<file path="src/rtl/mmio_pkg.sv">
// Shared MMIO constants and UART serialiser encoding used by the console
// transmitter and any future peripheral sitting behind the core's MMIO decode.
package mmio_pkg;

    localparam logic [31:0] MMIO_TX_ADDR     = 32'hf000_0100;
    localparam logic [31:0] MMIO_HALT_ADDR   = 32'hf000_0000;
    localparam int unsigned DEFAULT_BAUD_DIV = 868;  // 100 MHz / 115200

    typedef enum logic [1:0] {
        UART_IDLE  = 2'd0,
        UART_START = 2'd1,
        UART_DATA  = 2'd2,
        UART_STOP  = 2'd3
    } uart_state_e;

    // Occupancy as reported in the 5-bit status field, clamped at 31.
    function automatic logic [4:0] count_sat5(input logic [31:0] count);
        return (count > 32'd31) ? 5'd31 : count[4:0];
    endfunction

endpackage

</file>
<file path="src/rtl/sync_fifo.sv">
// Single-clock circular FIFO with registered occupancy count; pushes while full
// and pops while empty are ignored, so callers may drive the strobes freely.
module sync_fifo #(
    parameter int unsigned WIDTH = 8,
    parameter int unsigned DEPTH = 16,
    localparam int unsigned AW   = $clog2(DEPTH)
) (
    input  logic             clk,
    input  logic             rst,
    input  logic             i_push,
    input  logic [WIDTH-1:0] i_din,
    input  logic             i_pop,
    output logic [WIDTH-1:0] o_dout,
    output logic             o_full,
    output logic             o_empty,
    output logic [AW:0]      o_count
);

    logic [WIDTH-1:0] r_mem [DEPTH];
    logic [AW-1:0]    r_wr_ptr;
    logic [AW-1:0]    r_rd_ptr;
    logic [AW:0]      r_count;
    logic             w_push_ok;
    logic             w_pop_ok;

    assign o_full    = (r_count == (AW+1)'(DEPTH));
    assign o_empty   = (r_count == '0);
    assign o_count   = r_count;
    assign w_push_ok = i_push && !o_full;
    assign w_pop_ok  = i_pop && !o_empty;

    // Pointers wrap naturally because DEPTH is a power of two.
    always_ff @(posedge clk) begin
        if (rst) begin
            r_wr_ptr <= '0;
            r_rd_ptr <= '0;
            r_count  <= '0;
        end else begin
            if (w_push_ok) r_wr_ptr <= r_wr_ptr + 1'b1;
            if (w_pop_ok)  r_rd_ptr <= r_rd_ptr + 1'b1;
            case ({w_push_ok, w_pop_ok})
                2'b10:   r_count <= r_count + 1'b1;
                2'b01:   r_count <= r_count - 1'b1;
                default: r_count <= r_count;
            endcase
        end
    end

    // NOTE: storage is deliberately not reset; the pointers and count define
    // which entries are meaningful, and a resettable array would cost a mux per bit.
    always_ff @(posedge clk) begin
        if (w_push_ok) r_mem[r_wr_ptr] <= i_din;
    end

    assign o_dout = r_mem[r_rd_ptr];

endmodule

</file>
<file path="src/rtl/mmio_uart_tx.sv">
// Console UART transmitter: MMIO stores to TX_ADDR queue a byte for 8N1
// serialisation, MMIO loads of the same address return FIFO status one cycle later.
module mmio_uart_tx
    import mmio_pkg::*;
#(
    parameter int unsigned BAUD_DIV   = DEFAULT_BAUD_DIV,
    parameter int unsigned FIFO_DEPTH = 16,
    parameter logic [31:0] TX_ADDR    = MMIO_TX_ADDR
) (
    input  logic        clk,
    input  logic        rst,
    input  logic        mmio_oe,
    input  logic [3:0]  mmio_we,
    input  logic [31:0] mem_addr,
    input  logic [31:0] mem_wdata,
    output logic [31:0] mem_rdata,
    output logic        mem_rvalid,
    output logic        uart_txd,
    output logic        tx_busy
);

    localparam int unsigned AW = $clog2(FIFO_DEPTH);
    localparam int unsigned BW = $clog2(BAUD_DIV);
    localparam logic [BW-1:0] BAUD_LAST = BW'(BAUD_DIV - 1);

    logic        w_hit;
    logic        w_push;
    logic        w_rd;
    logic        w_pop;
    logic        w_full;
    logic        w_empty;
    logic [AW:0] w_count;
    logic [7:0]  w_head;
    logic        w_baud_done;
    logic        w_txd_next;
    logic        w_unused;

    uart_state_e   r_state;
    uart_state_e   w_state_next;
    logic [BW-1:0] r_baud_cnt;
    logic [2:0]    r_bit_cnt;
    logic [7:0]    r_shreg;
    logic          r_txd;
    logic          r_rvalid;
    logic [31:0]   r_rdata;

    // Only byte 0 carries the character; the upper store bytes are ignored.
    assign w_unused = ^mem_wdata[31:8];

    assign w_hit  = mmio_oe && (mem_addr == TX_ADDR);
    assign w_push = w_hit && mmio_we[0] && !w_full;
    assign w_rd   = w_hit && (mmio_we == 4'b0000);

    sync_fifo #(
        .WIDTH (8),
        .DEPTH (FIFO_DEPTH)
    ) u_fifo (
        .clk     (clk),
        .rst     (rst),
        .i_push  (w_push),
        .i_din   (mem_wdata[7:0]),
        .i_pop   (w_pop),
        .o_dout  (w_head),
        .o_full  (w_full),
        .o_empty (w_empty),
        .o_count (w_count)
    );

    // Status port: fixed one-cycle read latency, no back-pressure.
    always_ff @(posedge clk) begin
        if (rst) begin
            r_rvalid <= 1'b0;
            r_rdata  <= '0;
        end else begin
            r_rvalid <= w_rd;
            if (w_rd) r_rdata <= {26'b0, count_sat5(32'(w_count)), !w_full};
        end
    end

    assign mem_rvalid = r_rvalid;
    assign mem_rdata  = r_rdata;

    assign w_baud_done = (r_baud_cnt == BAUD_LAST);

    always_ff @(posedge clk) begin
        if (rst) r_state <= UART_IDLE;
        else     r_state <= w_state_next;
    end

    // NOTE: every combinational output gets a default first so no path through
    // the case statement can leave it unassigned and infer a latch.
    always_comb begin
        w_state_next = r_state;
        w_pop        = 1'b0;
        w_txd_next   = 1'b1;
        case (r_state)
            UART_IDLE: begin
                if (!w_empty) begin
                    w_pop        = 1'b1;
                    w_state_next = UART_START;
                end
            end
            UART_START: begin
                w_txd_next = 1'b0;
                if (w_baud_done) w_state_next = UART_DATA;
            end
            UART_DATA: begin
                w_txd_next = r_shreg[0];
                if (w_baud_done && (r_bit_cnt == 3'd7)) w_state_next = UART_STOP;
            end
            UART_STOP: begin
                if (w_baud_done) w_state_next = UART_IDLE;
            end
            default: w_state_next = UART_IDLE;
        endcase
    end

    // Bit timing restarts on every state entry; within DATA it wraps per bit.
    always_ff @(posedge clk) begin
        if (rst) begin
            r_baud_cnt <= '0;
            r_bit_cnt  <= '0;
            r_shreg    <= '0;
        end else begin
            if ((w_state_next != r_state) || (r_state == UART_IDLE) || w_baud_done)
                r_baud_cnt <= '0;
            else
                r_baud_cnt <= r_baud_cnt + 1'b1;

            if (w_pop) begin
                r_shreg   <= w_head;
                r_bit_cnt <= '0;
            end else if ((r_state == UART_DATA) && w_baud_done) begin
                r_shreg   <= r_shreg >> 1;
                r_bit_cnt <= r_bit_cnt + 1'b1;
            end
        end
    end

    // The pin comes straight from a flop so it never glitches on decode.
    always_ff @(posedge clk) begin
        if (rst) r_txd <= 1'b1;
        else     r_txd <= w_txd_next;
    end

    assign uart_txd = r_txd;
    assign tx_busy  = (w_count != '0) || (r_state != UART_IDLE);

endmodule

</file>
<file path="config.mk">
export PLATFORM = asap7
export DESIGN_NAME = mmio_uart_tx
export DESIGN_NICKNAME = d
export VERILOG_FILES = /design/src/rtl/mmio_pkg.sv /design/src/rtl/sync_fifo.sv /design/src/rtl/mmio_uart_tx.sv
export SDC_FILE = /design/constraint.sdc
export NUM_CORES = 1
export LEC_CHECK = 0
export ABC_AREA = 0
export BUFFER_PORTS_ARGS = -buffer_cell BUFx2_ASAP7_75t_R
export CORE_ASPECT_RATIO = 0.7
export CORE_MARGIN = 1.5
export CORE_UTILIZATION = 50
export CORNER = BC
export CTS_CLUSTER_DIAMETER = 15
export DETAILED_ROUTE_END_ITERATION = 10
export GPL_ROUTABILITY_DRIVEN = 1
export PLACE_DENSITY = 0.71
export SLEW_MARGIN = 20
export SYNTH_ARGS = -nofsm -noshare
export SYNTH_HDL_FRONTEND = slang
export SYNTH_SLANG_ARGS = --single-unit
</file>
<file path="constraint.sdc">
# times in ps, capacitances in fF
create_clock -name clk -period 350 [get_ports clk]
set_input_delay 35 -clock clk [delete_from_list [all_inputs] [get_ports clk]]
set_output_delay 35 -clock clk [all_outputs]
set_load 10 [all_outputs]
</file>
---- Yosys cells after proc, flatten, opt, wreduce, memory -nomap -nowiden ----
Memory sizes are Yosys's and may differ from the RTL's. A register that Yosys moved wholly into a read port is not among the register bits.
Cells that the tools add are included.
storage, ports and cells
  bits in registers ....................... 44
  latch bits .............................. 0
  bits in writable memories ............... 128
  bits in read-only memories .............. 0
  input bits .............................. 71
  word-level logic and storage cells ...... 64
  memories kept ........................... 1
operators by class
  add/subtract/negate cells ............... 6
  multipliers ............................. 0
  div/mod/pow operators ................... 0
  $lt $le $gt $ge ......................... 0
  equality and inequality tests ........... 10
  shift-type cells ........................ 0
  multiplexer cells ....................... 15
  bitwise operators ....................... 0
  reductions and logical operators ........ 22
memory list
  name          words  width  rd ports  clocked after memory_dff  write ports  RTL line         source
  u_fifo.r_mem  16     8      1         1                         1            sync_fifo.sv:19  logic [WIDTH-1:0] r_mem [DEPTH];
operators with widths
  kind                   number
  $eq 32x32->1 const B   1
  $mux 8                 2
  $add 10x1->10 const B  1
  $eq 10x10->1 const B   1
  $pmux 5 s2             1
  $add 4x1->4 const B    2
  $logic_and 1x1->1      8
  $mux 2                 4
  $mux 4                 2
  $pmux 2 s4             1
  $eq 2x2->1 const B     3
  $reduce_bool 2->1      3
  $add 5x1->5 const B    1
  $eq 5x5->1 const B     1
  $logic_not 5->1        1
  $reduce_bool 5->1      1
  $sub 5x1->5 const B    1
  $eq 2x1->1 const B     2
  $logic_not 4->1        1
  $mux 1                 4
  $reduce_or 2->1        2
  $add 3x1->3 const B    1
  $eq 3x3->1 const B     1
  $logic_or 1x1->1       3
  other kinds (4)        5

---- Depth between registers and ports, before layout ----
Gate-level depths: netlist of run 1.
  depth in word-level cells ............... 8
  gate-level depth with buffers ........... 12
  mapped depth without buffers ............ 10

---- Cells and area by module ----
A second synthesis of run 1 with hierarchy kept.
unflattened totals
  cells, all modules ...................... 1015
  area, all modules ....................... 126.656 µm²
modules (own cells, without submodules)
  module        instances  cells each  area an instance (µm²)
  sync_fifo     1          804         101.331
  mmio_uart_tx  1          211         25.325

---- Worst setup path before layout of run 1 ----
Ideal clock, no wire load.
  kind .................................... input port to flip-flop
  start ................................... input port mem_addr[0]
  end ..................................... register u_fifo.r_count[4] (netlist: u_fifo.o_count[4])
  setup time .............................. 15.3 ps
  arrival time ............................ 284.1 ps
  data required time ...................... 334.7 ps
  path slack .............................. 50.6 ps
  cell stages on the path ................. 12
  path buffers ............................ 2
  cell sequence ........................... OR4x1 > OR5x1 > OR3x2 > BUFx6f > BUFx12f > OAI21x1 > INVx1 > FAx1 > AND4x1 > OAI21x1 > NAND3x1 > AND3x1
between the ends
  cells in the longest elaborated chain, start to end .. 7
RTL lines
  what                                             RTL line            source
  start, declared                                  mmio_uart_tx.sv:14  input logic [31:0] mem_addr,
  $eq 32x32->1 *                                   mmio_uart_tx.sv:50  assign w_hit = mmio_oe && (mem_addr == TX_ADDR);
  $logic_and 1x1->1 *                              mmio_uart_tx.sv:50
  $logic_and 1x1->1 * (2 in series)                mmio_uart_tx.sv:51  assign w_push = w_hit && mmio_we[0] && !w_full;
  $logic_and 1x1->1 *                              sync_fifo.sv:29     assign w_push_ok = i_push && !o_full;
  $eq 2x1->1 or $eq 2x2->1 (tied branches)         sync_fifo.sv:41     case ({w_push_ok, w_pop_ok})
  $pmux 5 s2 or $reduce_bool 2->1 (tied branches)  n/a
  end signal, assigned                             sync_fifo.sv:42     2'b10: r_count <= r_count + 1'b1;
  end signal, assigned                             sync_fifo.sv:43     2'b01: r_count <= r_count - 1'b1;
  end signal, assigned                             sync_fifo.sv:44     default: r_count <= r_count;
  end, declared                                    sync_fifo.sv:22     logic [AW:0] r_count;
Mark *: on every way between the ends. The rest lies on a longest branch, timed or not.
A chain may end at the register's enable or synchronous reset.

---- Worst setup path in the final report of run 1 ----
  start ................................... register u_fifo.r_count[3] (netlist: u_fifo.o_count[3])
  end ..................................... register u_fifo.r_count[4] (netlist: u_fifo.o_count[4])
between the ends
  cells in the longest elaborated chain, start to end .. 6
RTL lines
  what                                             RTL line
  $logic_not 5->1 or $eq 5x5->1 (tied branches)    sync_fifo.sv:27, sync_fifo.sv:26
  $mux 1 or $logic_not 1->1 (tied branches)        mmio_uart_tx.sv:98, sync_fifo.sv:29, mmio_uart_tx.sv:51
  $mux 1 or $logic_and 1x1->1 (tied branches)      mmio_uart_tx.sv:96, mmio_uart_tx.sv:51
  $logic_and 1x1->1, on equally long branches      sync_fifo.sv:30, sync_fifo.sv:29
  $eq 2x1->1 or $eq 2x2->1 (tied branches)         sync_fifo.sv:41
  $pmux 5 s2 or $reduce_bool 2->1 (tied branches)  n/a
Parallel ways exist; a longest one is shown, timed or not.

==> flow_summary.yaml, run 1 <==
status:
  status: "complete, no violations"
yosys:
  syn_area_sq_um: 126.3
  synth_cell_type_count: 36
  yosys-top-cells-area: "DFFHQNx1 (41%), NAND2x1 (17%), OA21x2 (11%), OA211x2 (5.1%), BUFx2 (3.9%)"
  ys.warnings.count: 1
  synth_flop_cell: "DFFHQNx1"
  ys_seq_elements: 176
  async_flop_share: 0
  synthCells: 981
  synthDominantCellAreaShare: 0.4065
  synth_largest_area_cell: "DFFHQNx1"
  seq_area_frac_synth: 0.4065
  avgSynthCellArea_sq_um: 0.1287
worst_hold_path:
  holdPathEnd: "u_fifo.r_mem[1][6]"
  hold_class: "input port to register"
  worstHoldPathCells: 2
  hp-start: "mem_wdata[6]"
critical_path:
  cp_slowest_cell: "DFFHQNx1"
  required_ps: 406
  path_buf_inv: 1
  r2r_end: "u_fifo.o_count[4]"
  start_kind: "register"
  timing.rr.start: "u_fifo.o_count[3]"
  slowest_delay_ps: 52
  rr_worst_depth: 10
  r2r_slack_ps: 55
  critPathTopFamily: "simple AND/OR/NAND/NOR gates"
  worstSetupEndpointType: "register"
  crit_fanout: 25
  path_cells: "AND4x1 > AO21x1 > OR3x4 > OAI21x1 > INVx1 > FAx1 > AND4x1 > OAI21x1 > NAND3x1 > AND3x1"
  crit_type: "register to register"
  worstPathArrival_ps: 351
placement:
  dpl_worst_slack_ps: 39.47
  placed_area_sq_um: 125.8
  dp_hpwl_mm: 1.534
  place_congestion: 0.5612
  port_buffers: 55
grt:
  grt_pass1_wl_mm: 3.675
  grt_pass1_vias: 7215
  grt_usage: 0.07957
  grt_max_degree: 64
  overflow: 0
cts:
  root_buffer: "BUFx4"
  cts_made_buffers: 17
  insertion_delay_ps: 64
  cts_sinks: 176
  cts_max_level: 4
  clk_path_buf_depth: 2
  post-cts-setup-buffers: 0
  hold_buffers: 3
  ctsResizeCount: 0
  tritoncts: "done"
  path_clk_slew_ps: 15
detailed_routing:
  drtPass1Iterations: 4
  wirelength_mm: 2.329
  wl_per_cell_um: 2.113
  drtAntennaViolNets: 0
  routed_via_density: 7.393
  drt_iter0_markers: 213
  drc: 0
  dr_total_vias: 8147
final_layout:
  mostFrequentLayoutCell: "NAND2x1"
  final_area_sq_um: 133.0
  drive_gt1_frac: 0.3738
  final_cell_mix: "NAND2x1 (240), DFFHQNx1 (175), OA21x2 (141), INVx1 (81), BUFx2 (59)"
  post-route-util: 0.5414
  area_growth_pct: 5.335
  nNetsFinal: 1065
  diodes: 0
run:
  maxCapViolCount: 0
sta:
  rsz0062_at_grt: "false"
  maxSlewHeadroom: 0.5196
  layout_min_cycle_time_ps: 294.9
  maxSlewViolCount: 0
  setup_violations: 0
  fin_skew_ps: 4.492
  setup_ws_ps: 55.08
  final.setup.tns_ps: 0
  tightest_slew_ps: 153.7
  fmax_mhz: 3391
  post-route-period-util: 0.8426
  hold_viol: 0
floorplanning:
  num_rows: 48
  core_sq_um: 245.6
  die_area_sq_um: 358.4
  die_h_um: 16.30
  ios: 106
  dieWidth_um: 21.99
  start_util: 0.5140
power:
  peakVddDrop_uv: 7138
  clockPowerShare: 0.352
  p_int_w: 0.001565
  combPwrFrac: 0.268
  power_density_nw_per_um2: 16860
  seqPwrFrac: 0.379
  switching_share: 0.3022
  power.leakage_nw: 91.96
  p_switching_w: 0.0006776
[power by group through the flow]
stage / clock, W / sequential (W) / combinational [W]
6_report: 0.000790 / 0.000851 / 0.000602
5_1_grt: 0.000820 / 0.000852 / 0.000624
4_1_cts: 0.000798 / 0.000850 / 0.000599
3_5_place_dp: 0 / 0.000877 / 0.000596
3_3_place_gp: 0 / 0.000877 / 0.000595
2_1_floorplan: 0 / 0.000872 / 0.000544
[registers in the layout, indices dropped and copies added (netlist names), named ones only]
name             cells
u_fifo.r_mem       128
r_baud_cnt          10
r_shreg              8
mem_rdata            6
u_fifo.o_count       5
u_fifo.r_rd_ptr      4
u_fifo.r_wr_ptr      4
r_bit_cnt            3
r_state              2
mem_rvalid           1
uart_txd             1
[kinds of logic after synthesis]
kind of cell,after synthesis,share of synthesized area
buf+inv,184,0.1047
other cells,1,0.0003464
xor+xnor,9,0.01143
simple gates,374,0.2703
flops,176,0.4065
compound gates,236,0.2051
fa+ha+maj,1,0.001617
[per-layer routing]
metal | vias to the layer above | wire length [um] | global-route usage
M5 | 0 | 68 | 0.02134
M4 | 63 | 210 | 0.02692
M1 | 3258 | - | -
M3 | 381 | 947 | 0.1312
M6 | 0 | 0 | 0
M2 | 4445 | 1102 | 0.2120
M7 | - | 0 | 0
[cell type report]
cell class                 count  area (sq um)
fill                        1246         112.6
multi-input combinational    620         61.67
sequential                   176         51.34
clock buffer                  24         5.540
timing repair buffer          71         5.482
inverter                      81         3.543
tap                           96         2.799
clock inverter                 8         1.487
tie                           26         1.137
[worst max-delay path by stage]
stage,start,end,depth (start not counted)
finish,u_fifo.o_count[3],u_fifo.o_count[4],10
detailed placement,mem_addr[11],u_fifo.o_count[4],11
floorplan,mem_addr[0],u_fifo.o_count[4],12
global placement,mem_addr[11],u_fifo.o_count[4],11
CTS,u_fifo.o_count[3],u_fifo.o_count[4],10
global route,u_fifo.o_count[3],u_fifo.o_count[4],10
[stage by stage]
| stage | hold WS, ps | total power, W | instances |
|---|---|---|---|
| 6_report | 4.723 | 0.002242 | 1102 |
| 4_1_cts | 1.981 | 0.002247 | 1102 |
| 3_5_place_dp | 44.75 | 0.001473 | 1067 |
| 5_1_grt | 1.709 | 0.002295 | 1102 |
| 3_3_place_gp | 44.92 | 0.001472 | 1067 |
| 2_1_floorplan | 40.57 | 0.001416 | 1006 |
[worst reg2reg max path: stages (launching register included)]
cell	delay [ps]
DFFHQNx1	52
AND4x1	25
AO21x1	19
OR3x4	46
OAI21x1	24
INVx1	13
FAx1	33
AND4x1	31
OAI21x1	13
NAND3x1	14
AND3x1	19
[cells in the mapped netlist, types with 2 or more instances]
master and count:
OA22x2 2, BUFx6f 25, OR3x4 4, INVx1 81, OA21x2 141, OA211x2 55
XNOR2x2 3, NOR2x1 10, DFFHQNx1 176, AO33x2 10, AND4x1 10, BUFx3 8
NAND2x1 240, AND3x1 16, XOR2x2 6, OR5x1 7, AOI21x1 3, AND2x2 22
OR3x1 18, OR2x2 9, OR4x1 20, OAI21x1 9, AO21x1 6, OA33x2 4
OAI22x1 5, BUFx2 68, OR4x2 14
Note: power is estimated with default switching activity, not from simulation.
==> run 2: changes to the inputs <==
--- a/config.mk
+++ b/config.mk
@@ -5,7 +5,7 @@
 export SDC_FILE = /design/constraint.sdc
 export NUM_CORES = 1
 export LEC_CHECK = 0
-export ABC_AREA = 0
+export ABC_AREA = 1
 export BUFFER_PORTS_ARGS = -buffer_cell BUFx2_ASAP7_75t_R
 export CORE_ASPECT_RATIO = 0.7
 export CORE_MARGIN = 1.5
==> constraint.sdc (replaced) <==
# times in ps, capacitances in fF
create_clock -name clk -period 310 [get_ports clk]
set_input_delay 31 -clock clk [delete_from_list [all_inputs] [get_ports clk]]
set_output_delay 31 -clock clk [all_outputs]
set_load 10 [all_outputs]
==> run 2 against run 1 <==
Net effect:
- count of clock-buffer cells in the layout grew 3
- synthesized cell count grew 15%
- final area grew 8.7%
- register-to-register slack lost 33 ps
- sequential power grew 13%
- critical endpoint unchanged
- largest power group is now combinational logic
==> flow_summary.yaml, run 2 <==
final_layout:
  largest_reg_flops: 128
  final_cell_mix: "INVx1 (182), DFFHQNx1 (176), OAI21x1 (156), NAND2x1 (141), AO21x1 (111)"
  area_growth_pct: 4.170
  final-instance-count-excl-fill: 1269
  nNetsFinal: 1228
  top_regs: "u_fifo.r_mem x128, r_baud_cnt x10, r_shreg x8"
  mostFrequentLayoutCell: "INVx1"
  regMostFlops: "u_fifo.r_mem"
  drive_gt1_frac: 0.2039
  diodes: 0
sta:
  setup_ws_ps: 22.06
  final.setup.tns_ps: 0
  maxSlewHeadroom: 0.4668
  fmax_mhz: 3473
  post-route-period-util: 0.9288
  setup_violations: 0
  tightest_slew_ps: 170.6
  fin_skew_ps: 6.802
  layout_min_cycle_time_ps: 287.9
  hold_viol: 0
  maxSlewViolCount: 0
  rsz0062_at_grt: "false"
grt:
  grt.busiest_layer: "M2"
  overflow: 0
  grt_max_degree: 61
  grt_usage: 0.07859
  grt_pass1_vias: 8005
  global_route.usage.m2: 0.1982
  m4_usage: 0.01927
  grt_pass1_wl_mm: 3.927
  m3_usage: 0.1416
detailed_routing:
  routed_via_density: 6.890
  dr_total_vias: 8743
  wl_per_cell_um: 1.944
  drtAntennaViolNets: 0
  drt_iter0_markers: 133
  drtPass1Iterations: 3
  drc: 0
  wirelength_mm: 2.467
yosys:
  ys.warnings.count: 1
  seq_area_frac_synth: 0.3697
  synthSimpleGateAreaFrac: 0.2254
  synth_compound_area_frac: 0.2834
  synth_cell_type_count: 31
  yosysMostFrequentCell: "INVx1"
  synth_fa_ha_area_frac: 0.001471
  synth_comb_area_leader: "compound AO/OA/AOI/OAI gates"
  synthCells: 1125
  synth_largest_area_cell: "DFFHQNx1"
  yosys-top-cells-area: "DFFHQNx1 (37%), OAI21x1 (13%), NAND2x1 (8.9%), AO21x1 (7.0%), INVx1 (5.7%)"
  ys_seq_elements: 176
  synth_xor_area_frac: 0.002311
  netlist_top_cells_count: "INVx1 (182), DFFHQNx1 (176), OAI21x1 (156)"
  synthDominantCellAreaShare: 0.3697
  syn_area_sq_um: 138.8
  avgSynthCellArea_sq_um: 0.1234
  async_flop_share: 0
  synth_flop_cell: "DFFHQNx1"
placement:
  dpl_worst_slack_ps: 19.23
  dp.cells: 1238
  port_buffers: 55
  place_congestion: 0.5737
  dp_hpwl_mm: 1.673
critical_path:
  crit_type: "register to register"
  worstSetupEndpointType: "register"
  start_kind: "register"
  crit_fanout: 4
  required_ps: 365
  worstPathArrival_ps: 343
cts:
  cts_max_level: 4
  root_buffer: "BUFx4"
  insertion_delay_ps: 66
  clk_path_buf_depth: 2
  tritoncts: "done"
  cts_sinks: 176
  path_clk_slew_ps: 14
  cts_made_buffers: 17
run:
  maxCapViolCount: 0
power:
  seqPwrFrac: 0.362
  peakVddDrop_uv: 7284
  p_switching_w: 0.0009172
  switching_share: 0.3443
  power_density_nw_per_um2: 18420
  p_int_w: 0.001747
  power.leakage_nw: 92.57
  clockPowerShare: 0.276
  combPwrFrac: 0.363
floorplanning:
  die_h_um: 16.94
  core_sq_um: 273.6
  start_util: 0.5072
  num_rows: 51
  ios: 106
  die_area_sq_um: 388.2
  dieWidth_um: 22.91
status:
  status: "complete, no violations"
worst_hold_path:
  hold_class: "input port to register"
[run 2: changes by cell type after synthesis, moves of 17 or more]
cell,before,now
OAI21x1,9,156
AO21x1,6,111
INVx1,81,182
NAND2x1,240,141
OA21x2,141,66
NOR2x1,10,67
OA211x2,55,6
NAND2x2,0,42
BUFx6f,25,3
AOI21x1,3,24
OR3x1,18,0
OR4x1,20,3
[run 2: worst max-delay path, stage by stage, from the launching register on]
cell	delay, ps
DFFHQNx1	47
AND3x2	29
NAND2x2	12
OAI21x1	19
INVx1	20
AOI21x1	24
FAx1	24
INVx1	24
AND3x1	21
AO21x1	16
OAI21x1	13
OAI21x1	12
NAND2x1	8
NOR2x1	9
[run 2: kinds of logic after synthesis]
group                      Yosys count
AOI/OAI and AO/OA                  371
xor gates and xnor gates             2
adders and majority gates            1
buffers and inverters              262
DFF                                176
other                                1
and+or+nand+nor                    312
[run 2: final timing paths]
| check | startpoint | to | slack [ps] | cells after the start |
|---|---|---|---|---|
| setup / recovery | u_fifo.o_count[1] | u_fifo.o_count[4] | 22 | 13 |
| hold / removal | rst | r_shreg[2] | 4 | 3 |
| setup reg to reg | u_fifo.o_count[1] | u_fifo.o_count[4] | 22 | 13 |
| hold reg to reg | r_baud_cnt[9] | r_baud_cnt[9] | 42 | 1 |
[run 2: cell type report]
class,instances,area (sq um)
clock buffers,27,4.753
clock inverters,3,0.2187
fillers,1435,129.0
inverters,184,8.106
multi-input cells,686,71.15
flip-flops and latches,176,51.32
well taps,102,2.974
tie cells,26,1.137
repair buffers,65,4.928
[run 2: layer usage]
layer  wire [um]  share of wire
M6             0              0
M4           171          0.069
M3          1094           0.44
M2          1087           0.44
M7             0              0
M5           114          0.046
[run 2: repair_timing]
item,CTS,global route
resized for setup,0,0
hold buffers,1,0
setup buffers,0,0
hold endpoints to repair,9,0
[run 2: power groups by stage]
| stage | Clock, W | Sequential, W | Combinational [W] |
|---|---|---|---|
| floorplan | 0 | 0.000985 | 0.000868 |
| global placement | 0 | 0.000991 | 0.000962 |
| detailed placement | 0 | 0.000992 | 0.000966 |
| CTS | 0.000739 | 0.000964 | 0.000968 |
| global route | 0.000764 | 0.000965 | 0.00101 |
| finish | 0.000735 | 0.000963 | 0.000966 |
[run 2: metrics by stage]
step                utilization  total power, W  cell area (sq um)  hold slack (ps)
floorplan                     -        0.001853              139.9            40.61
global placement         0.5100        0.001953              139.5            41.49
detailed placement       0.5100        0.001957              139.5            41.65
CTS                      0.5284        0.002670              144.6            5.226
global route             0.5284        0.002737              144.6            3.237
finish                   0.5284        0.002664              144.6            4.388
